**config.mk**
```make
export PLATFORM = ihp-sg13g2
export DESIGN_NAME = paralelo_serial_tx_flat
export DESIGN_NICKNAME = d
export VERILOG_FILES = /design/src/rtl/paralelo_serial_if.sv /design/src/rtl/paralelo_serial_tx.sv /design/src/flat_wrapper.sv
export SDC_FILE = /design/constraint.sdc
export NUM_CORES = 1
export LEC_CHECK = 0
export BUFFER_PORTS_ARGS = -buffer_cell sg13g2_buf_2
export CORE_AREA = 18 18 81 84
export DETAILED_ROUTE_END_ITERATION = 6
export DIE_AREA = 0 0 99 102
export HOLD_SLACK_MARGIN = 0.06
export PLACE_DENSITY_LB_ADDON = 0.1
export SYNTH_ARGS = -nofsm -noshare
export SYNTH_HDL_FRONTEND = slang
export SYNTH_SLANG_ARGS = --single-unit
```
**constraint.sdc**
```tcl
create_clock -name clk -period 1.1 [get_ports clk]
set_input_delay 0.22 -clock clk [delete_from_list [all_inputs] [get_ports clk]]
set_output_delay 0.22 -clock clk [all_outputs]
set_load 0.01 [all_outputs]
```
**src/rtl/paralelo_serial_if.sv**
```systemverilog
// Byte-stream handshake into the serializer and the serial-link outputs it drives.
// The master side is the upstream byte source; the slave side is the serializer.
interface paralelo_serial_if #(
  parameter int DATA_W = 8
) ();
  logic [DATA_W-1:0] data_in;
  logic              valid_in;
  logic              ready_out;
  logic              data_out;
  logic              active_out;
  logic              sync_out;

  modport master (
    output data_in,
    output valid_in,
    input  ready_out,
    input  data_out,
    input  active_out,
    input  sync_out
  );

  modport slave (
    input  data_in,
    input  valid_in,
    output ready_out,
    output data_out,
    output active_out,
    output sync_out
  );
endinterface

```
**src/rtl/paralelo_serial_tx.sv**
```systemverilog
// Byte-to-bit serializer: sends NUM_COMMA alignment commas after reset, then
// forwards upstream bytes MSB first, filling empty frames with COMMA.
module paralelo_serial_tx #(
  parameter int                 DATA_W    = 8,
  parameter logic [DATA_W-1:0]  COMMA     = 8'hBC,
  parameter int                 NUM_COMMA = 4
) (
  input  logic              clk,
  input  logic              reset,
  paralelo_serial_if.slave  bus
);
  localparam int               BIT_W = $clog2(DATA_W);
  localparam logic [BIT_W-1:0] LAST  = BIT_W'(DATA_W - 1);

  typedef enum logic {ALIGN = 1'b0, RUN = 1'b1} state_t;

  state_t            state_q;
  state_t            state_d;
  logic [DATA_W-1:0] cur_byte;
  logic [BIT_W-1:0]  bit_cnt;
  logic [3:0]        comma_cnt;
  logic              cur_is_data;
  logic              data_out_q;
  logic              active_out_q;
  logic              frame_end;
  logic              comma_done;
  logic              ready;
  logic              accept;

  assign frame_end  = (bit_cnt == LAST);
  // comma_cnt saturates, so this fires exactly once per reset release
  assign comma_done = frame_end && !cur_is_data && (comma_cnt == 4'(NUM_COMMA - 1));

  // state register
  always_ff @(posedge clk) begin
    if (reset) state_q <= ALIGN;
    else       state_q <= state_d;
  end

  // next-state logic
  always_comb begin
    state_d = state_q;
    if (state_q == ALIGN && comma_done) state_d = RUN;
  end

  // output logic
  always_comb begin
    ready  = frame_end && (state_q == RUN);
    accept = ready && bus.valid_in;
  end

  // serializer datapath
  always_ff @(posedge clk) begin
    if (reset) begin
      cur_byte     <= COMMA;
      bit_cnt      <= '0;
      comma_cnt    <= '0;
      cur_is_data  <= 1'b0;
      data_out_q   <= 1'b0;
      active_out_q <= 1'b0;
    end else begin
      data_out_q   <= cur_byte[LAST - bit_cnt];
      active_out_q <= cur_is_data;
      bit_cnt      <= bit_cnt + BIT_W'(1);
      if (frame_end) begin
        if (!cur_is_data && comma_cnt < 4'(NUM_COMMA))
          comma_cnt <= comma_cnt + 4'd1;
        if (accept) begin
          cur_byte    <= bus.data_in;
          cur_is_data <= 1'b1;
        end else begin
          cur_byte    <= COMMA;
          cur_is_data <= 1'b0;
        end
      end
    end
  end

  assign bus.ready_out  = ready;
  assign bus.data_out   = data_out_q;
  assign bus.active_out = active_out_q;
  assign bus.sync_out   = (state_q == RUN);
endmodule

```
**src/flat_wrapper.sv**
```systemverilog
// flat-port wrapper written by rule: the top's interface ports become plain ports
module paralelo_serial_tx_flat 
#(
  parameter int                 DATA_W    = 8,
  parameter logic [DATA_W-1:0]  COMMA     = 8'hBC,
  parameter int                 NUM_COMMA = 4
)
  (clk, reset, bus_data_in, bus_valid_in, bus_ready_out, bus_data_out, bus_active_out, bus_sync_out);
  paralelo_serial_if #(.DATA_W(DATA_W)) bus_i ();
  input  logic clk;
  input  logic reset;
  input wire logic [$bits(bus_i.data_in)-1:0] bus_data_in;
  input wire logic [$bits(bus_i.valid_in)-1:0] bus_valid_in;
  output wire logic [$bits(bus_i.ready_out)-1:0] bus_ready_out;
  output wire logic [$bits(bus_i.data_out)-1:0] bus_data_out;
  output wire logic [$bits(bus_i.active_out)-1:0] bus_active_out;
  output wire logic [$bits(bus_i.sync_out)-1:0] bus_sync_out;
  assign bus_i.data_in = bus_data_in;
  assign bus_i.valid_in = bus_valid_in;
  assign bus_ready_out = bus_i.ready_out;
  assign bus_data_out = bus_i.data_out;
  assign bus_active_out = bus_i.active_out;
  assign bus_sync_out = bus_i.sync_out;
  paralelo_serial_tx #(.DATA_W(DATA_W), .COMMA(COMMA), .NUM_COMMA(NUM_COMMA)) u_core (.clk(clk), .reset(reset), .bus(bus_i));
endmodule
```
# After elaboration in Yosys (flattened, before gate mapping)
# Index checks and enable logic that the tools add are counted.
# Widths: inputs -> output; s select.
dict set report op_classes {
  n_addsub 3
  n_lt_le_gt_ge 2
  n_eq_ne 2
  mux 4
  n_bitwise 1
  n_reduce_logical 8
}
# op n
set op_table {}
lappend op_table {{$mux 8} 1}
lappend op_table {{$logic_and 1x1->1} 6}
lappend op_table {{$add 4x1->4 const B} 1}
lappend op_table {{$eq 4x2->1 const B} 1}
lappend op_table {{$lt 3x4->1 const B} 1}
lappend op_table {{$lt 4x3->1 const B} 1}
lappend op_table {{$add 3x1->3 const B} 1}
lappend op_table {{$bmux 1 s3} 1}
lappend op_table {{$eq 3x3->1 const B} 1}
lappend op_table {{$sub 3x3->3 const A} 1}
lappend op_table {{$mux 1} 2}
lappend op_table {{$reduce_and 2->1} 1}
lappend op_table {{$logic_not 1->1} 1}
lappend op_table {{$not 1->1} 1}
dict set report word_totals {
  register_bits 19
  inputBits 11
  output_inout_bits 4
  wordCells 27
}

# Depth between registers and ports, before layout
# Gate-level depths: netlist (run 1).
dict set report depth {
  ltp_word 4
  depth_mapped 5
  mapped_depth_nobuf 3
}

# Least setup slack after synthesis (run 1)
# OpenSTA, ideal clock, no wires.
dict set report synth_timing {
  path_type {flip-flop to flip-flop}
  from {register u_core.bit_cnt[1]}
  to {register u_core.cur_byte[0]}
  setup_time_ps 116
  arrival_time_ps 817
  required_time_ps 984
  slack_ps 167
  path_stages_with_launch 6
  path_buffers 2
  period_less_slack_ps 933
  cell_sequence {dfrbpq_1 > and3_1 > buf_8 > and4_1 > buf_8 > a21o_1}
}
dict set report synth_between {
  elab_chain_cells 4
}
# item line_no
set synth_rtl {}
lappend synth_rtl {{start: declaration} paralelo_serial_tx.sv:20} ;# logic [BIT_W-1:0] bit_cnt;
lappend synth_rtl {{start signal: assignment} paralelo_serial_tx.sv:64} ;# bit_cnt <= bit_cnt + BIT_W'(1);
lappend synth_rtl {{$eq 3x3->1 *} paralelo_serial_tx.sv:30} ;# assign frame_end = (bit_cnt == LAST);
lappend synth_rtl {{$logic_and 1x1->1} paralelo_serial_tx.sv:48} ;# ready = frame_end && (state_q == RUN);
lappend synth_rtl {{$logic_and 1x1->1} paralelo_serial_tx.sv:49} ;# accept = ready && bus.valid_in;
lappend synth_rtl {{$mux 8} paralelo_serial_tx.sv:68} ;# if (accept) begin
lappend synth_rtl {{end signal: assignment} paralelo_serial_tx.sv:69} ;# cur_byte <= bus.data_in;
lappend synth_rtl {{end: declaration} paralelo_serial_tx.sv:19} ;# logic [DATA_W-1:0] cur_byte;
# Every way passes the cells marked *; elsewhere a longest branch is shown, timed or not.
# A chain may end at the register's enable or synchronous reset.

# Final worst setup path (run 1)
dict set report layout_timing {
  from {register u_core.bit_cnt[2]}
  to {output bus_ready_out}
}
dict set report layout_between {
  elab_chain_cells 2
}
# item line_no
set layout_rtl {}
lappend layout_rtl {{$eq 3x3->1} paralelo_serial_tx.sv:30}
lappend layout_rtl {{$logic_and 1x1->1} paralelo_serial_tx.sv:48}
lappend layout_rtl {{end: declaration} flat_wrapper.sv:14} ;# output wire logic [$bits(bus_i.ready_out)-1:0] bus_ready_out;
# No other way between the ends.

==> impl_metrics.json, run 1 <==
{
  "outcome": "finished, final reports clean",
  "grt_pass1_vias": 595,
  "grt_overflow_total": 0,
  "r2r-start": "u_core.bit_cnt[2]",
  "yosys_warnings": 1,
  "yosys_register_bits": 19,
  "cts_buffers": 5,
  "syn2layout_area_growth_pct": 19.3,
  "ant_nets": 0,
  "antenna_found_initial": 0,
  "startpoint_type": "flop",
  "drive_above_1_share_pct": 18.5,
  "grt_use_total_pct": 3.42,
  "final_min_period_over_clock_period_pct": 92.7,
  "hold_class": "input pin to flop",
  "path_max_fanout": 7,
  "grt_max_degree": 9,
  "post_drt_wl_per_cell_um": 17.7,
  "setup_violations": 0,
  "cts_tree": "built",
  "rr_endpoint": "u_core.cur_byte[6]",
  "cap_viol_max_count": 0,
  "min_to": "u_core.cur_byte[4]",
  "drv_fanout": 0,
  "ctsHoldBuffers": 0,
  "taps": 0,
  "swShare_pct": 14.4,
  "seqPwrFrac_pct": 76.1,
  "dieArea_um2": 10100,
  "yosysMostFrequentCell": "dfrbpq_1",
  "min-delay-start": "bus_data_in[4]",
  "routed_wirelength_mm": 2.19,
  "layout_min_cycle_time_ns": 1.02,
  "combPwrFrac_pct": 4.9,
  "viasPerCell": 4.77,
  "drc_errors": 0,
  "ys_seq_area_share_pct": 59.4,
  "p_switching_w": 0.000175,
  "maxSlewViolCount": 0,
  "finClkSkew_ns": 0.00560,
  "die_x_um": 99,
  "fin_cells": 124,
  "netlist_top_cells_count": "19 x dfrbpq_1, 18 x inv_1, 6 x nor3_1",
  "synth_area_leaders": "dfrbpq_1 59%, inv_1 6.3%, a21o_1 4.1%",
  "path_clk_slew_ns": 0.06,
  "nets": 136,
  "syn_area_um2": 1570,
  "detailed_place_hpwl_mm": 1.75,
  "cts.sinks": 19,
  "ir_drop_uv": 6010,
  "p_int_w": 0.00104,
  "tightestPinTransition_ns": 0.246,
  "core_area_um2": 4010,
  "gp_congestion": 0.470,
  "yosysTopAreaCell": "dfrbpq_1",
  "die_h_um": 102,
  "synth_cells": 83,
  "synth_ff_type": "dfrbpq_1",
  "tns_ns": 0,
  "clk_path_buf_depth": 2,
  "leakagePower_nw": 140,
  "cellPowerDensity_nw_per_um2": 650,
  "start_util_pct": 39.1,
  "worst-r2r-cell-count": 4,
  "clk_latency_ns": 0.19,
  "netlist.area_leader.share_pct": 59.4,
  "port_buffers": 14,
  "end_kind": "output port",
  "dp_cells": 119,
  "cp.required_ns": 0.88,
  "boundaryPins": 15,
  "drt_first_iter_violations": 20,
  "post_synth.cell_area_avg_um2": 18.9,
  "clock.fmax_mhz": 981,
  "grt_pass1_wl_mm": 3.46,
  "slew_headroom_pct": 90.2,
  "rsz0062_at_grt": "false",
  "hold_viol": 0,
  "rrSetupSlack_ns": 0.12,
  "num_rows": 17,
  "path_class": "flop to output port",
  "vias": 592,
  "synth_cell_types": 22,
  "arrival_ns": 0.80,
  "drtPass1Iterations": 4,
  "diodes": 0,
  "pwr-share-clk_pct": 19.0,
  "root_buffer": "buf_2",
  "fillers": 244,
  "holdPathStages": 3,
  "cts-htree-levels": 2
}
-- what timing repair did --
item,4_1_cts,5_1_grt
gates cloned,0,0
pin swaps,0,0
gates resized for setup,2,1
setup buffers,0,0
endpoints found under the setup margin,1,1
-- per-layer routing --
metal	vias to the layer above	track usage (%)	wire [um]
Metal1	348	-	-
Metal2	242	7.15	1130
Metal3	2	6.54	1060
Metal4	0	0	7
Metal5	-	0	0
-- cell families after synthesis --
kind of cell / synth area share, %
buffers and inverters: 9.72
XOR/XNOR: 1.85
other: 0.463
AO/OA/AOI/OAI: 9.25
AND/OR/NAND/NOR: 13.4
flip-flops: 59.4
multiplexers: 5.90
-- stage by stage --
step	instance area (um2)	total power [W]	setup slack (ns)	hold WS, ns	util (%)
6_report	1870	0.00122	0.0806	0.195	46.7
5_1_grt	1870	0.00126	0.00186	0.168	46.7
4_1_cts	1870	0.00123	0.0337	0.186	46.7
3_5_place_dp	1820	0.000996	0.132	0.275	45.5
3_3_place_gp	1820	0.000996	0.186	0.272	45.5
2_1_floorplan	1700	0.000972	0.167	0.258	-
-- worst max-delay path: stages, from the launching register on --
cell and delay [ns]:
dfrbpq_2 0.23, and3_2 0.20, and2_1 0.10, buf_2 0.08
-- cell usage in the layout, fill, tap and decap left out, drive strengths merged --
cell    instances
a21o            5
a21oi           3
a22oi           5
and2            1
and3            1
and4            1
buf            25
dfrbpq         19
inv            19
mux2            3
mux4            1
nand2           1
nand3           2
nand4           1
nor2            5
nor2b           4
nor3            6
nor4            1
tiehi          19
xnor2           1
xor2            1
-- state kept, by name (all words and copies together) (netlist names) --
name and count:
u_core.cur_byte 8, u_core.comma_cnt 4, u_core.bit_cnt 3, u_core.bus.active_out 1
u_core.bus.data_out 1, u_core.bus.sync_out 1, u_core.cur_is_data 1
-- cell type report --
type	count	area, um2	share of cell area [%]
clock buffers	5	45.4	2.42
clock inverters	1	5.44	0.291
inverters	18	98.0	5.24
multi-input cells	42	477	25.5
flip-flops and latches	19	934	50.0
tie cells	19	138	7.37
repair buffers	20	172	9.21
-- worst max path at each step --
stage                       from  slack (ns)                   to  cells past startpoint
2_1_floorplan  u_core.bit_cnt[1]        0.17   u_core.cur_byte[0]                      5
3_3_place_gp   u_core.bit_cnt[0]        0.19   u_core.cur_byte[6]                      4
3_5_place_dp   u_core.bit_cnt[2]        0.13  u_core.bus.sync_out                      4
4_1_cts        u_core.bit_cnt[2]        0.03        bus_ready_out                      3
5_1_grt        u_core.bit_cnt[2]       0.002        bus_ready_out                      3
6_report       u_core.bit_cnt[2]        0.08        bus_ready_out                      3
-- power groups by stage --
| stage | Clock, W | Sequential, W | Combinational (W) |
|---|---|---|---|
| CTS | 0.000245 | 0.000924 | 0.0000589 |
| floorplan | 0 | 0.000940 | 0.0000322 |
| finish | 0.000231 | 0.000925 | 0.0000597 |
| detailed placement | 0 | 0.000938 | 0.0000587 |
| global placement | 0 | 0.000937 | 0.0000583 |
| global route | 0.000273 | 0.000924 | 0.0000665 |
(Power assumes the default switching activity.)
==> run 2: changes to the inputs <==
PLACE_DENSITY = 0.64   (was unset)
PLACE_DENSITY_LB_ADDON = unset   (was 0.1)
==> impl_metrics.json, run 2 (synthesized netlist as in run 1, its figures left out) <==
{
  "swShare_pct": 14.8,
  "routed_wirelength_mm": 2.25,
  "taps": 0,
  "finalPower_w": 0.00122,
  "diodes": 0,
  "pwr-share-clk_pct": 19.4,
  "top_regs": "u_core.cur_byte (8), u_core.comma_cnt (4), u_core.bit_cnt (3)",
  "gp_congestion": 0.489,
  "startpoint_type": "flop",
  "largest_reg_flops": 8,
  "p_switching_w": 0.000181,
  "die_x_um": 99,
  "pre_cts_ws_ns": 0.148,
  "ir_drop_uv": 2900,
  "syn2layout_area_growth_pct": 21.3,
  "arrival_ns": 0.79,
  "drive_above_1_share_pct": 18.3,
  "cap_viol_max_count": 0,
  "fillers": 258,
  "cts.sinks": 19,
  "die_h_um": 102,
  "drv_fanout": 0,
  "post_drt_wl_per_cell_um": 17.9,
  "num_rows": 17,
  "rsz0062_at_grt": "false",
  "path_max_fanout": 8,
  "cp.required_ns": 0.88,
  "nets": 138,
  "holdPathStages": 3,
  "vias": 603,
  "root_buffer": "buf_2",
  "final_min_period_over_clock_period_pct": 92.0,
  "final_common_cell": "buf_2",
  "grt_max_degree": 9,
  "hold_class": "input pin to flop",
  "rrSetupSlack_ns": 0.20,
  "grt_pass1_wl_mm": 3.68,
  "fin_ws_ns": 0.0875,
  "clock.fmax_mhz": 988,
  "tns_ns": 0,
  "min-delay-start": "bus_data_in[2]",
  "core_area_um2": 4010,
  "drc_errors": 0,
  "cts-htree-levels": 2,
  "clk_path_buf_depth": 2,
  "grt_use_total_pct": 3.48,
  "end_kind": "output port",
  "drtPass1Iterations": 3,
  "viasPerCell": 4.79,
  "combPwrFrac_pct": 5.2,
  "cellPowerDensity_nw_per_um2": 643,
  "path_class": "flop to output port",
  "grt_overflow_total": 0,
  "min_to": "u_core.cur_byte[2]",
  "p_int_w": 0.00104,
  "layout_min_cycle_time_ns": 1.01,
  "slew_headroom_pct": 90.9,
  "setup_violations": 0,
  "ant_nets": 0,
  "dieArea_um2": 10100,
  "outcome": "finished, final reports clean",
  "detailed_place_hpwl_mm": 1.73,
  "maxSlewViolCount": 0,
  "final_cell_mix": "20 x buf_2, 19 x inv_1, 19 x tiehi, 17 x dfrbpq_1",
  "cts_buffers": 5,
  "antenna_found_initial": 0,
  "hold_viol": 0,
  "seqPwrFrac_pct": 75.4,
  "cts_tree": "built",
  "finalHoldWorstSlack_ns": 0.204,
  "boundaryPins": 15,
  "worst-r2r-cell-count": 4,
  "drt_first_iter_violations": 10,
  "port_buffers": 14,
  "leakagePower_nw": 135,
  "rr_endpoint": "u_core.cur_byte[7]",
  "r2r-start": "u_core.bit_cnt[2]",
  "path_clk_slew_ns": 0.06,
  "tightestPinTransition_ns": 0.229,
  "finClkSkew_ns": 0.00646,
  "start_util_pct": 39.1,
  "clk_latency_ns": 0.19,
  "top_register": "u_core.cur_byte",
  "grt_pass1_vias": 645
}
## run 2: area by class of cell
class	count	area [um2]	share of cell area [%]
Clock buffer	5	45.4	2.39
Multi-Input combinational cell	42	477	25.1
Clock inverter	1	5.44	0.286
Timing Repair Buffer	22	203	10.7
Sequential cell	19	934	49.1
Tie cell	19	138	7.25
Inverter	18	98.0	5.15
## run 2: how the worst max path moves through the flow
| stage | cells after the start | from | end | slack (ns) |
|---|---|---|---|---|
| detailed placement | 4 | u_core.bit_cnt[0] | bus_ready_out | 0.15 |
| global placement | 4 | u_core.bit_cnt[0] | bus_ready_out | 0.17 |
| finish | 4 | u_core.bit_cnt[2] | bus_ready_out | 0.09 |
| CTS | 4 | u_core.bit_cnt[0] | bus_ready_out | 0.03 |
| global route | 4 | u_core.bit_cnt[2] | bus_ready_out | 0.005 |
| floorplan | 5 | u_core.bit_cnt[1] | u_core.cur_byte[0] | 0.17 |
## run 2: power groups by stage
stage          Clock, W  Sequential (W)  Combinational, W
6_report       0.000237        0.000921         0.0000642
5_1_grt        0.000274        0.000919         0.0000716
4_1_cts        0.000246        0.000921         0.0000610
3_5_place_dp          0        0.000936         0.0000606
3_3_place_gp          0        0.000935         0.0000602
2_1_floorplan         0        0.000940         0.0000322
## run 2: layer usage
layer | GRT usage, % | vias to the layer above | wire (um)
Metal4 | 0 | 0 | 13
Metal3 | 5.83 | 4 | 993
Metal2 | 8.32 | 245 | 1250
Metal1 | - | 354 | -
Metal5 | 0 | - | 0
## run 2: what timing repair did
| action | 4_1_cts | 5_1_grt |
|---|---|---|
| setup buffers | 0 | 1 |
| endpoints found under the setup margin | 1 | 1 |
| hold buffers | 0 | 0 |
| gates cloned | 0 | 0 |
| gates resized for setup | 2 | 3 |
## run 2: stage by stage
stage	area, um2	cells	utilization [%]
global route	1900	126	47.4
global placement	1820	119	45.5
CTS	1880	125	46.8
finish	1900	126	47.4
detailed placement	1820	119	45.5
floorplan	1700	101	-
## run 2: critical path: stages (launching register included)
cell      delay, ns
dfrbpq_1       0.20
and3_1         0.16
buf_8          0.09
and2_1         0.08
buf_2          0.08
